**src/rtl/conv_scan_scheduler.sv**
```systemverilog
// Scan scheduler for the clause convolution datapath: walks the image in
// P-row bands, feeds column slices to the PE array and ORs windowed clause outputs.
module conv_scan_scheduler #(
    parameter int IMG_W    = 28,
    parameter int IMG_H    = 28,
    parameter int PIPE_LAT = 6
) (
    input  logic       clk,
    input  logic       rst,
    input  logic       start,
    input  logic [2:0] cfg_patch,
    input  logic [5:0] cfg_x_lo,
    input  logic [5:0] cfg_x_hi,
    input  logic [5:0] cfg_y_lo,
    input  logic [5:0] cfg_y_hi,
    output logic       img_rd_en,
    output logic [5:0] img_rd_row,
    output logic [5:0] img_rd_col,
    input  logic [6:0] img_rd_data,
    output logic [6:0] pixels,
    output logic [2:0] patch_size,
    output logic       pe_enable,
    output logic       conv_enable,
    output logic       Xmatch,
    output logic       Ymatch,
    input  logic       clause_op,
    output logic       busy,
    output logic       done,
    output logic       err,
    output logic       clause_result
);

    // state   | meaning
    // S_IDLE  | waiting for start; cfg latched and accumulator cleared on start
    // S_SCAN  | issuing band/column reads, then two tail cycles for the read pipe
    // S_DRAIN | zeros on pixels while the last windows leave the datapath
    // S_DONE  | one-cycle done pulse, result and err valid
    typedef enum logic [1:0] {S_IDLE, S_SCAN, S_DRAIN, S_DONE} state_t;

    localparam logic [5:0] COL_LAST  = 6'(IMG_W - 1);
    localparam logic [6:0] IMG_H7    = 7'(IMG_H);
    localparam logic [7:0] DRAIN_CNT = 8'(PIPE_LAT);

    state_t                state_q, state_d;
    logic                  reading_q, reading_d;
    logic [5:0]            band_q, band_d;
    logic [5:0]            col_q, col_d;
    logic [7:0]            cnt_q, cnt_d;
    logic [2:0]            patch_q, patch_d;
    logic [5:0]            xlo_q, xlo_d, xhi_q, xhi_d, ylo_q, ylo_d, yhi_q, yhi_d;
    logic                  v1_q, v1_d, tag1_q, tag1_d, xm1_q, xm1_d, ym1_q, ym1_d;
    logic [6:0]            pixels_q, pixels_d;
    logic                  tag_q, tag_d, xm_q, xm_d, ym_q, ym_d;
    logic                  pe_q, pe_d;
    logic [PIPE_LAT-1:0]   tag_dly_q, tag_dly_d;
    logic                  acc_q, acc_d, res_q, res_d, err_q, err_d;

    logic       patch_ok;
    logic       rd_en;
    logic       col_is_win;
    logic [5:0] win_off;
    logic [5:0] x_pos;
    logic [6:0] band_last;
    logic [6:0] mask;

    always_comb begin
        patch_ok   = (cfg_patch == 3'd3) || (cfg_patch == 3'd5) || (cfg_patch == 3'd7);
        rd_en      = (state_q == S_SCAN) && reading_q;
        win_off    = {3'd0, patch_q} - 6'd1;
        col_is_win = col_q >= win_off;
        x_pos      = col_q - win_off;
        band_last  = IMG_H7 - {4'd0, patch_q};
        case (patch_q)
            3'd3:    mask = 7'h07;
            3'd5:    mask = 7'h1F;
            3'd7:    mask = 7'h7F;
            default: mask = 7'h00;
        endcase
    end

    always_comb begin
        state_d   = state_q;
        reading_d = reading_q;
        band_d    = band_q;
        col_d     = col_q;
        cnt_d     = cnt_q;
        patch_d   = patch_q;
        xlo_d     = xlo_q;
        xhi_d     = xhi_q;
        ylo_d     = ylo_q;
        yhi_d     = yhi_q;
        acc_d     = acc_q;
        res_d     = res_q;
        err_d     = err_q;
        case (state_q)
            S_IDLE: begin
                if (start) begin
                    patch_d = cfg_patch;
                    xlo_d   = cfg_x_lo;
                    xhi_d   = cfg_x_hi;
                    ylo_d   = cfg_y_lo;
                    yhi_d   = cfg_y_hi;
                    acc_d   = 1'b0;
                    res_d   = 1'b0;
                    band_d  = 6'd0;
                    col_d   = 6'd0;
                    if (patch_ok) begin
                        state_d   = S_SCAN;
                        reading_d = 1'b1;
                        err_d     = 1'b0;
                    end else begin
                        state_d = S_DONE;
                        err_d   = 1'b1;
                    end
                end
            end
            S_SCAN: begin
                if (reading_q) begin
                    if (col_q == COL_LAST) begin
                        col_d = 6'd0;
                        if ({1'b0, band_q} == band_last) begin
                            reading_d = 1'b0;
                            cnt_d     = 8'd1;
                        end else begin
                            band_d = band_q + 6'd1;
                        end
                    end else begin
                        col_d = col_q + 6'd1;
                    end
                end else if (cnt_q == 8'd0) begin
                    state_d = S_DRAIN;
                    cnt_d   = DRAIN_CNT;
                end else begin
                    cnt_d = cnt_q - 8'd1;
                end
            end
            S_DRAIN: begin
                if (cnt_q == 8'd0) begin
                    state_d = S_DONE;
                    res_d   = acc_q;
                end else begin
                    cnt_d = cnt_q - 8'd1;
                end
            end
            S_DONE: state_d = S_IDLE;
            default: state_d = S_IDLE;
        endcase
        // only windows whose delayed tag lines up with clause_op may set the result
        if (state_q == S_SCAN || state_q == S_DRAIN)
            acc_d = acc_q | (clause_op & tag_dly_q[PIPE_LAT-1]);
    end

    always_comb begin
        v1_d     = rd_en;
        tag1_d   = rd_en && col_is_win;
        xm1_d    = tag1_d && (x_pos >= xlo_q) && (x_pos <= xhi_q);
        ym1_d    = tag1_d && (band_q >= ylo_q) && (band_q <= yhi_q);
        pixels_d = v1_q ? (img_rd_data & mask) : 7'd0;
        tag_d    = tag1_q;
        xm_d     = xm1_q;
        ym_d     = ym1_q;
        pe_d     = (pe_q || v1_q) && (state_d == S_SCAN || state_d == S_DRAIN);
        tag_dly_d    = tag_dly_q;
        tag_dly_d[0] = tag_q;
        for (int i = 1; i < PIPE_LAT; i++)
            tag_dly_d[i] = tag_dly_q[i-1];
    end

    always_ff @(posedge clk) begin
        if (rst) begin
            state_q   <= S_IDLE;
            reading_q <= 1'b0;
            band_q    <= 6'd0;
            col_q     <= 6'd0;
            cnt_q     <= 8'd0;
            patch_q   <= 3'd0;
            xlo_q     <= 6'd0;
            xhi_q     <= 6'd0;
            ylo_q     <= 6'd0;
            yhi_q     <= 6'd0;
            v1_q      <= 1'b0;
            tag1_q    <= 1'b0;
            xm1_q     <= 1'b0;
            ym1_q     <= 1'b0;
            pixels_q  <= 7'd0;
            tag_q     <= 1'b0;
            xm_q      <= 1'b0;
            ym_q      <= 1'b0;
            pe_q      <= 1'b0;
            tag_dly_q <= '0;
            acc_q     <= 1'b0;
            res_q     <= 1'b0;
            err_q     <= 1'b0;
        end else begin
            state_q   <= state_d;
            reading_q <= reading_d;
            band_q    <= band_d;
            col_q     <= col_d;
            cnt_q     <= cnt_d;
            patch_q   <= patch_d;
            xlo_q     <= xlo_d;
            xhi_q     <= xhi_d;
            ylo_q     <= ylo_d;
            yhi_q     <= yhi_d;
            v1_q      <= v1_d;
            tag1_q    <= tag1_d;
            xm1_q     <= xm1_d;
            ym1_q     <= ym1_d;
            pixels_q  <= pixels_d;
            tag_q     <= tag_d;
            xm_q      <= xm_d;
            ym_q      <= ym_d;
            pe_q      <= pe_d;
            tag_dly_q <= tag_dly_d;
            acc_q     <= acc_d;
            res_q     <= res_d;
            err_q     <= err_d;
        end
    end

    assign img_rd_en     = rd_en;
    assign img_rd_row    = rd_en ? band_q : 6'd0;
    assign img_rd_col    = rd_en ? col_q : 6'd0;
    assign pixels        = pixels_q;
    assign patch_size    = patch_q;
    assign pe_enable     = pe_q;
    assign conv_enable   = pe_q;
    assign Xmatch        = xm_q;
    assign Ymatch        = ym_q;
    assign busy          = (state_q == S_SCAN) || (state_q == S_DRAIN);
    assign done          = (state_q == S_DONE);
    assign err           = err_q;
    assign clause_result = res_q;

endmodule

```
**config.mk**
```make
export PLATFORM = asap7
export DESIGN_NAME = conv_scan_scheduler
export DESIGN_NICKNAME = d
export VERILOG_FILES = /design/src/rtl/conv_scan_scheduler.sv
export SDC_FILE = /design/constraint.sdc
export NUM_CORES = 1
export LEC_CHECK = 0
export ABC_AREA = 1
export BUFFER_PORTS_ARGS = -buffer_cell BUFx2_ASAP7_75t_R
export CAP_MARGIN = 20
export CORE_MARGIN = 1
export CORE_UTILIZATION = 25
export CORNER = WC
export CTS_CLUSTER_SIZE = 30
export DETAILED_ROUTE_END_ITERATION = 8
export PLACE_DENSITY = 0.44
export SYNTH_ARGS = -nofsm -noshare
export SYNTH_HDL_FRONTEND = slang
export SYNTH_SLANG_ARGS = --single-unit
```
**constraint.sdc**
```tcl
# times in ps, capacitances in fF
create_clock -name clk -period 980 [get_ports clk]
set_clock_uncertainty 15 [all_clocks]
set_input_delay 49 -clock clk [delete_from_list [all_inputs] [get_ports clk]]
set_output_delay 49 -clock clk [all_outputs]
set_load 2 [all_outputs]
```
### Word level (Yosys, flattened, before mapping)

Index checks and enable logic that the tools add are counted.

* flip-flop bits (word level): 74
* input port bits: 38
* output and inout bits: 31
* word-level logic and storage cells: 122

* add/sub/neg operators: 6
* $lt $le $gt $ge: 5
* equality and inequality tests: 22
* mux-type cells: 35
* bitwise operators: 4
* reductions and logical operators: 27

Operator list (number)
* two-way mux 6 bit: 8
* two-way mux 8 bit: 5
* case mux 6 bit (2 select lines): 2
* case mux 7 bit (3 select lines): 1
* >= comparator 6 bit: 3
* case mux 8 bit (2 select lines): 1
* != test 2 bit, second input constant: 7
* adder 6 x 1 -> 6 bit, second input constant: 2
* == test 3 bit, second input constant: 4
* less-or-equal comparator 6 bit: 2
* two-way mux 1 bit: 10
* two-way mux 2 bit: 5
* nonzero test 2 bit: 5
* AND reduction 3 bit: 3
* logical NOT 8 bit: 1
* case mux 2 bit (4 select lines): 1
* subtractor 8 x 1 -> 8 bit, second input constant: 1
* AND 7 bit: 1
* == test 6 x 7 -> 1 bit: 1
* logical AND 1 bit: 7
* == test 2 bit, second input constant: 3
* == test 3 x 2 -> 1 bit, second input constant: 2
* == test 6 x 5 -> 1 bit, second input constant: 1
* != test 3 bit, second input constant: 2
* 14 further kinds: 21

### Depth between registers and ports, before layout

Gate-level depths: netlist (run 1).

* word-level depth: 9
* mapped depth: 15
* gate-level depth less buffers: 14

### Worst setup path after synthesis (run 1)

OpenSTA, ideal clock, no wires.

* path type: register to register
* start: register patch_q[0] (netlist: patch_size[0])
* end: register xm1_q
* library setup time: 29.2 ps
* arrival: 629.6 ps
* data required time: 935.8 ps
* setup slack: 306.3 ps
* cell stages (with the launch flop): 15
* buffers on the path: 1
* period minus slack after synthesis: 673.7 ps
* path through: DFFHQNx1 -> BUFx12f -> XNOR2x2 -> FAx1 -> INVx1 -> FAx1 -> INVx1 -> NAND2x1 -> NAND3x1 -> AOI21x1 -> NAND2x1 -> OAI21x1 -> NAND2x1 -> NAND2x1 -> NOR2x1

* longest elaborated chain between the ends: 5
* elaborated cells on any way between the ends: 8
* classes of those cells: add/sub: 2; order compare: 3; reduce/logical: 3

Ends and longest elaborated chain
* start: declaration: line 49 `logic [2:0] patch_q, patch_d;`
* start signal: assignment: line 200 `patch_q <= patch_d;`
* subtractor 3 x 1 -> 4 bit *: line 69 `win_off = {3'd0, patch_q} - 6'd1;`
* subtractor 6 bit or >= comparator 6 bit (tied branches): line 71, 70
* >= comparator 6 bit or logical AND 1 bit (tied branches): line 156, 155
* logical AND 1 bit: line 156 `xm1_d = tag1_d && (x_pos >= xlo_q) && (x_pos <= xhi_q);`
* logical AND 1 bit *: line 156
* end signal: assignment: line 207 `xm1_q <= xm1_d;`
* end: declaration: line 51 `logic v1_q, v1_d, tag1_q, tag1_d, xm1_q, xm1_d, ym1_q, ym1_d;`

Mark *: on every way between the ends. The rest lies on a longest branch, timed or not.
A chain may end at the register's enable or synchronous reset.

### Worst setup path in the final report (run 1)

Same ends and word-level chain as after synthesis.

==> results by group, run 1 <==
Route
  • Via count: 4573
  • Antenna-violating nets left: 0
  • Pre-antenna DRT Iters: 2
  • # DRC: 0
  • Via-to-Cell Ratio: between 6 and 7
  • Detailed Route Iter0 Violations: 61
  • WL final: between 1 and 1.5 mm
  • DR WL/cell: around 1.8 um

Timing
  • Min Tclk post-route: 753 ps
  • Final setup vio count: 0
  • Fmax: roughly 1300 MHz
  • Final Hold Viols: 0
  • RSZ-0062 raised after global routing: no
  • Slew Viols, Final: 0
  • Final critical-path share of the clock period: around three quarters
  • Setup TNS: 0 ps
  • Worst rel slew slack: 29.3%
  • Tightest Pin Transition: approximately 230 ps

Place
  • GP Congestion: about 0.53
  • PortBufs: a little under 70
  • DPL Wire Length: 1.03 mm
  • Post-placement cell count: roughly 680

Flow run
  • MaxCap Viol Count: 0

Cells and area
  • Core Util, Final: a little under a third
  • Register Area: between 20 and 25 sq um
  • # diodes: 0
  • Post-route insts no fill: 760
  • Footprint of the multi-input gates: between 30 and 40 sq um
  • Share of cells above drive strength 1: between 30 and 40%
  • Synth-to-Final Area Change: 20.7%
  • Fillcell total: around 1200
  • Final nets: ~680

CTS
  • Worst-path clk slew: roughly 39 ps
  • Clock Tree Root: BUFx4
  • Largest buffer count on any clock path: 2
  • Post-CTS Setup Inserts: 0
  • H-tree lvl count: 3
  • CTS tree: built
  • TritonCTS Buffers: 9
  • Worst skew pair latency: approximately 95 ps
  • CTS Sinks: 74

Power
  • Max IR drop VDD: about 0.00096 V
  • Cell area power density: between 4000 and 5000 nW/um^2
  • Leakage: slightly below 900 nW

Worst hold path
  • Hold Crit Depth: 2
  • Hold Crit Class: in -> reg
  • Hold worst-path end: Xmatch
  • Hold path start: rst

Global route
  • GR Util All Layers: 5.41%
  • Largest net degree at the start of global routing: 32
  • Vias in the first global route: ~4500
  • Gr ovfl total: 0
  • First-pass GRT wire length: 2.20 mm

Floorplanning
  • Core area: roughly 250 sq um
  • DIE HEIGHT: ~18 um
  • # IOs: 69
  • Number of cell rows: just under 60
  • Die ar.: 320 sq um
  • Die width: about 18 um
  • Starting density of the core: between 20% and 30%

Setup path
  • Worst R2R End: xm1_q
  • Cell count of the worst reg-to-reg path: 13
  • Startpoint types: register
  • Critical Path RT: approximately 1000 ps
  • Worst reg2reg startpoint: patch_size[0]
  • Worst setup path class: reg -> reg
  • Flop2flop setup slack: around 230 ps
  • CP max FO: 11
  • Worst Setup End Kind: register
  • Crit path DAT: between 800 and 900 ps

Synth
  • YS warnings: 1
  • Synth area leaders: DFFHQNx1 34%, OA21x2 9.7%, NOR2x1 7.1%
  • Yosys reg bits: 74
  • Top FF cell, synth: DFFHQNx1
  • Post-synth design cell area: 63.1 sq um
  • Seq/Total Area, Yosys: ~34%
  • Top-area cell type share of the netlist area: between 30% and 40%
  • Largest area contributor in the netlist: DFFHQNx1
  • Mapped Cells: just over 500
  • Post-synth ARST share: 0%
  • Syn_nets: around 560
  • Most common cell in the synthesized netlist: INVx1
  • Mean post-synth cell area: approximately 0.12 sq um
  • Synth cell types: 33
  • Most frequent cells after synthesis: 79 x INVx1, 74 x DFFHQNx1, 60 x OA21x2

Outcome
  • Run status: finished, final reports clean
[through the flow]
step                hold WS [ps]  worst slack (ps)  area [sq um]  power [mW]
global route                1.53               193          76.2       0.366
finish                      7.05               227          76.2       0.350
CTS                         3.25               220          76.0       0.354
detailed placement          57.5               222          69.4       0.300
global placement            57.3               235          69.4       0.299
floorplan                   37.9               306          63.1       0.281
[worst max path at each step]
stage | startpoint | endpoint | slack, ps
2_1_floorplan | patch_size[0] | xm1_q | 306
3_3_place_gp | patch_size[0] | xm1_q | 235
3_5_place_dp | patch_size[0] | xm1_q | 222
4_1_cts | patch_size[0] | xm1_q | 220
5_1_grt | patch_size[0] | xm1_q | 193
6_report | patch_size[0] | xm1_q | 227
[state kept, by name (all words and copies together) (netlist names), 2 cells and up]
name and flops:
cnt_q 8, xlo_q 6, band_q 6, xhi_q 6
pixels 7, yhi_q 6, col_q 6, state_q 2
patch_size 3, tag_dly_q 6, ylo_q 6
[logic make-up after synthesis]
logic type               after synthesis  synth area share, %
AO/OA/AOI/OAI                        145                 25.4
adder cells (fa/ha/maj)                4                 1.06
flip-flops                            74                 34.2
AND/OR/NAND/NOR                      171                 26.3
buffers and inverters                107                 9.26
XOR/XNOR                              15                 3.83
[layout by cell type (no fill, tap or decap), drive strengths merged, types with 3 or more instances in the layout]
cell type and n:
AO22 4, AND3 31, OR4 3, OAI21 22, OA211 5, OAI22 4
DFFHQN 74, XOR2 13, NAND3 11, AND2 9, OR3 4, OA21 60
AOI22 3, NOR3 6, NAND2 53, INV 84, AO21 10, BUF 151
AND4 3, AOI21 37, NOR2 51
[power by group]
part / internal [mW] / switching [mW] / total (mW)
clock network: 0.0256 / 0.0264 / 0.0520
registers: 0.0930 / 0.0130 / 0.106
logic: 0.0812 / 0.110 / 0.192
[cell type report]
type,instances,share of cell area [%]
clock buffers,13,2.18
flip-flops and latches,74,28.3
clock inverters,3,0.287
repair buffers,138,13.2
well taps,116,4.44
multi-input cells,335,46.8
inverters,81,4.74
[critical path, cell delays in order (launching register included)]
cell	delay, ps
DFFHQNx1	166
XNOR2x2	101
FAx1	58
INVx1	45
FAx1	102
INVx1	51
NAND2x1	31
NAND3x1	40
AOI21x1	22
NAND2x1	24
OAI21x1	23
NAND2x1	21
NAND2x1	17
NOR2x1	15
[timing repair]
item                      in CTS  in global routing
resized for setup              0                  0
hold buffers                  65                  3
hold endpoints to repair      35                  3
[metal layers]
layer  GRT usage (%)  vias up  wire (um)
M7                 0        -          0
M6                 0        0          0
M5              1.84        0         49
M4              1.63       41         71
M3              10.3      141        635
M2              12.7     2481        631
M1                 -     1910          -
Power figures use the tool's default switching activity.
==> inputs of run 2 (changes only) <==
- clock period: 980 -> 740 ps (I/O delays scaled with it)
==> run 2 against run 1 <==
Compared with the run above: flip-flop and latch count unchanged; global-route usage up 0.10 points; clock power up 20%; worst hold slack worse by 2.0 ps; largest power group unchanged.
==> results by group, run 2 (synthesis results as in run 1) <==
Floorplanning
  • Die ar.: 320 sq um
  • # IOs: 69
  • Number of cell rows: 58
  • Starting density of the core: between 20 and 30%
  • DIE HEIGHT: 17.9 um
  • Core area: between 200 and 250 sq um
  • Die width: 17.9 um

Timing
  • Min Hold Slack: 5.01 ps
  • Final Hold Viols: 0
  • RSZ-0062 raised after global routing: no
  • Tightest Pin Transition: ~200 ps
  • Slew Viols, Final: 0
  • Fmax: 1450 MHz
  • Min Tclk post-route: 691 ps
  • Worst rel slew slack: about two fifths
  • Setup TNS: 0 ps
  • Final critical-path share of the clock period: 93.4%
  • Final setup vio count: 0

CTS
  • CTS Sinks: between 70 and 80
  • Worst skew pair latency: 93 ps
  • Largest buffer count on any clock path: 2
  • Clock Tree Root: BUFx4
  • CTS tree: built
  • TritonCTS Buffers: 9
  • Post-CTS Setup Inserts: 0
  • Worst-path clk slew: 37 ps
  • Post-CTS Resized: 0
  • H-tree lvl count: 3

Route
  • WL final: between 1 and 1.5 mm
  • Detailed Route Iter0 Violations: 52
  • M2 Wirelength: between 600 and 700 um
  • Via count: roughly 4700
  • DR WL M3: 644 um
  • # DRC: 0
  • Pre-antenna DRT Iters: 3
  • Via-to-Cell Ratio: between 6 and 7
  • Max Used Layer: M5
  • DR WL/cell: approximately 1.8 um
  • Antenna-violating nets left: 0
  • WL M4: 79 um

Cells and area
  • Post-route insts no fill: between 700 and 800
  • Largest register by flop count: cnt_q
  • # diodes: 0
  • Post-route cell area: just under 80 sq um
  • Synth-to-Final Area Change: 22.1%
  • Commonest cells after routing, fill and taps aside: 152 x BUFx2, 77 x INVx1, 74 x DFFHQNx1
  • Share of cells above drive strength 1: roughly two fifths
  • Final nets: approximately 690
  • Commonest non-fill, non-tap cell in the layout: BUFx2
  • Largest register FFs: 8

Place
  • GP Congestion: around 0.53
  • Placed cell areas: 69.8 sq um
  • PortBufs: 68
  • Post-placement cell count: ~680
  • DPL Wire Length: approximately 1.0 mm

Power
  • Net switching power: about 200 uW
  • Sw Share: 43.2%
  • Sequential power share: 30.2%
  • Clock power frac: a little over an eighth
  • Internal: around 260 uW
  • Total power: roughly 460 uW
  • Cell area power density: 5960 nW/um^2
  • Logic pwr share: a little under three fifths
  • Leakage: approximately 910 nW
  • Max IR drop VDD: 0.00125 V

Setup path
  • Critical Path RT: around 800 ps
  • Worst reg2reg startpoint: patch_size[0]
  • Worst R2R End: xm1_q
  • Flop2flop setup slack: between 40 and 50 ps
  • Worst Setup End Kind: register
  • Crit path DAT: approximately 750 ps
  • Cell count of the worst reg-to-reg path: 13
  • Startpoint types: register
  • CP max FO: 5
  • Worst setup path class: reg -> reg

Worst hold path
  • Hold Crit Class: in -> reg
  • Hold path start: start
  • Hold worst-path end: err
  • Hold Crit Depth: 4

Global route
  • Gr ovfl total: 0
  • GR Util All Layers: 5.51%
  • First-pass GRT wire length: between 2 and 2.5 mm
  • Vias in the first global route: between 4000 and 5000
  • Largest net degree at the start of global routing: 32

Outcome
  • Run status: finished, final reports clean

Flow run
  • MaxCap Viol Count: 0
## run 2: cell type report
class / count / area [sq um]
repair buffers: 152 / 11.1
multi-input cells: 335 / 35.7
inverters: 81 / 3.62
well taps: 116 / 3.38
clock buffers: 13 / 1.43
clock inverters: 3 / 0.248
flip-flops and latches: 74 / 21.6
fillers: 1228 / 171
## run 2: through the flow
step	utilization, %	setup slack (ps)
2_1_floorplan	-	66.3
3_3_place_gp	28.2	64.2
3_5_place_dp	28.2	50.8
4_1_cts	31.1	48.0
5_1_grt	31.1	13.1
6_report	31.1	48.7
## run 2: worst max-delay path: stages (launching register included)
cell	delay, ps
DFFHQNx1	113
XNOR2x2	84
FAx1	61
INVx1	47
FAx1	107
INVx1	52
NAND2x1	31
NAND3x1	40
AOI21x1	22
NAND2x1	24
OAI21x1	23
NAND2x1	20
NAND2x1	17
NOR2x1	15
## run 2: worst max-delay path by stage
| stage | cells after the start | slack (ps) | start | to |
|---|---|---|---|---|
| 2_1_floorplan | 14 | 66 | patch_size[0] | xm1_q |
| 3_3_place_gp | 13 | 64 | patch_size[0] | xm1_q |
| 3_5_place_dp | 13 | 51 | patch_size[0] | xm1_q |
| 4_1_cts | 13 | 48 | patch_size[0] | xm1_q |
| 5_1_grt | 13 | 13 | patch_size[0] | xm1_q |
| 6_report | 13 | 49 | patch_size[0] | xm1_q |
## run 2: per-layer routing
layer  vias to the layer above  GRT usage [%]
M1                        1938              -
M2                        2514           13.1
M3                         180           10.4
M4                          43           1.36
M5                           0           2.08
M6                           0              0
M7                           -              0
## run 2: repair_timing
action | CTS | global route
hold endpoints to repair | 39 | 0
hold buffers | 77 | 0
endpoints found under the setup margin | 0 | 0
## run 2: power by group through the flow
stage	Clock (mW)	Combinational, mW	Sequential, mW
after floorplan	0	0.233	0.139
final	0.0623	0.258	0.138
after detailed placement	0	0.256	0.143
after global placement	0	0.255	0.143
after global routing	0.0678	0.274	0.140
after CTS	0.0643	0.261	0.139
==> inputs of run 3 (changes only) <==
- BUFFER_PORTS_ARGS: -buffer_cell BUFx2_ASAP7_75t_R -> -buffer_cell BUFx4_ASAP7_75t_R
==> run 3 against run 2 <==
Compared with the run above: cell count shrank 1.0%; setup slack gained 3.5 ps; flip-flop and latch count is the same; register-to-register slack gained 3 ps; highest routed layer unchanged; critical path type unchanged; clock-buffer cell count grew 1; sequential power is essentially flat; worst hold slack gained 1.3 ps; critical path depth is the same; largest power group unchanged; largest cell class unchanged; global-route usage is essentially flat; maximum frequency grew 0.50%.
==> results by group, run 3 (synthesis results as in run 1) <==
Power
  • Clock power frac: 14.0%
  • Sequential power share: approximately 30%
  • Total power: approximately 470 uW
  • Leakage: around 1000 nW
  • Max IR drop VDD: roughly 0.0015 V
  • Logic pwr share: a little under three fifths
  • Cell area power density: 5940 nW/um^2
  • Sw Share: 42.6%
  • Net switching power: a little under 200 uW
  • Internal: between 200 and 300 uW

CTS
  • CTS Sinks: 74
  • Post-CTS Resized: 0
  • CTS tree: built
  • TritonCTS Buffers: 9
  • Clock Tree Root: BUFx4
  • Worst skew pair latency: around 94 ps
  • Largest buffer count on any clock path: 2
  • Worst-path clk slew: 37 ps
  • H-tree lvl count: 3

Cells and area
  • Largest register by flop count: cnt_q
  • Commonest cells after routing, fill and taps aside: 78 x INVx1, 78 x BUFx2, 77 x BUFx4
  • Synth-to-Final Area Change: 24.4%
  • Final nets: around 690
  • Share of cells above drive strength 1: between 30% and 40%
  • # diodes: 0
  • Largest register FFs: 8
  • Core Util, Final: around a third
  • Post-route insts no fill: roughly 770

Worst hold path
  • Hold Crit Class: in -> reg
  • Hold Crit Depth: 2
  • Hold worst-path end: Xmatch
  • Hold path start: rst

Global route
  • GR Util All Layers: around 5.5%
  • Vias in the first global route: approximately 4600
  • Gr ovfl total: 0
  • First-pass GRT wire length: approximately 2.3 mm
  • Largest net degree at the start of global routing: 34

Setup path
  • Crit path DAT: between 700 and 800 ps
  • Worst Setup End Kind: register
  • Worst reg2reg startpoint: patch_size[0]
  • Flop2flop setup slack: 52 ps
  • Worst R2R End: xm1_q
  • Cell count of the worst reg-to-reg path: 13
  • Critical Path RT: between 700 and 800 ps
  • CP max FO: 5
  • Startpoint types: register
  • Crit. Startpoint: patch_size[0]
  • Worst setup path class: reg -> reg

Place
  • Post-placement cell count: between 600 and 700
  • GP Congestion: 0.529
  • DPL Wire Length: ~1.1 mm
  • PortBufs: around 70

Route
  • Pre-antenna DRT Iters: 3
  • DR WL/cell: 1.83 um
  • Via count: approximately 4600
  • Via-to-Cell Ratio: between 6 and 7
  • WL final: between 1 and 1.5 mm
  • M2 Wirelength: slightly above 600 um
  • Detailed Route Iter0 Violations: 82
  • DR WL M3: roughly 660 um
  • # DRC: 0
  • Max Used Layer: M5
  • WL M4: a little over 80 um
  • Antenna-violating nets left: 0

Floorplanning
  • Die ar.: roughly 320 sq um
  • DIE HEIGHT: between 15 and 20 um
  • Starting density of the core: roughly a quarter
  • # IOs: 69
  • Core area: roughly 250 sq um
  • Die width: 17.9 um
  • Number of cell rows: 58

Timing
  • Slew Viols, Final: 0
  • Worst rel slew slack: between 30% and 40%
  • Tightest Pin Transition: just under 200 ps
  • Final critical-path share of the clock period: about 93%
  • Final setup vio count: 0
  • RSZ-0062 raised after global routing: no
  • Fmax: about 1500 MHz
  • Min Tclk post-route: ~690 ps
  • Final Hold Viols: 0
  • Setup TNS: 0 ps

Flow run
  • MaxCap Viol Count: 0

Outcome
  • Run status: finished, final reports clean
-- run 3: area by class of cell --
cell class	instances	area, sq um
fillers	1219	169
multi-input cells	335	35.7
flip-flops and latches	74	21.6
repair buffers	144	12.5
inverters	81	3.60
well taps	116	3.38
clock buffers	14	1.59
clock inverters	2	0.204
-- run 3: layer usage --
metal / vias to the layer above / GRT usage (%)
M2: 2502 / 12.9
M7: - / 0
M5: 0 / 1.93
M1: 1923 / -
M3: 161 / 10.4
M4: 39 / 1.75
M6: 0 / 0
-- run 3: worst max-delay path, cell delays in order (launching register included) --
cell	delay (ps)
DFFHQNx1	113
XNOR2x2	84
FAx1	58
INVx1	45
FAx1	104
INVx1	51
NAND2x1	32
NAND3x1	42
AOI21x1	22
NAND2x1	24
OAI21x1	22
NAND2x1	20
NAND2x1	17
NOR2x1	15
-- run 3: worst max-delay path by stage --
stage,to,cells after the start
final,xm1_q,13
after global routing,xm1_q,13
after CTS,xm1_q,13
after detailed placement,xm1_q,13
after global placement,xm1_q,13
after floorplan,xm1_q,14
-- run 3: power groups by stage --
stage	Sequential [mW]	Combinational [mW]	Clock, mW
6_report	0.138	0.262	0.0653
5_1_grt	0.140	0.278	0.0704
4_1_cts	0.138	0.265	0.0679
3_5_place_dp	0.143	0.259	0
3_3_place_gp	0.143	0.258	0
2_1_floorplan	0.139	0.233	0
-- run 3: repair_timing --
item                                    CTS  global route
endpoints found under the setup margin    0             0
setup buffers                             0             0
hold endpoints to repair                 35             2
hold buffers                             66             2
-- run 3: stage by stage --
stage | hold slack, ps | area [sq um] | setup slack (ps)
after floorplan | 25.9 | 63.1 | 66.3
after detailed placement | 57.1 | 71.8 | 50.3
after CTS | 0.399 | 78.4 | 46.4
final | 6.36 | 78.5 | 52.2
after global placement | 57.0 | 71.8 | 63.0
after global routing | 5.23 | 78.5 | 17.5
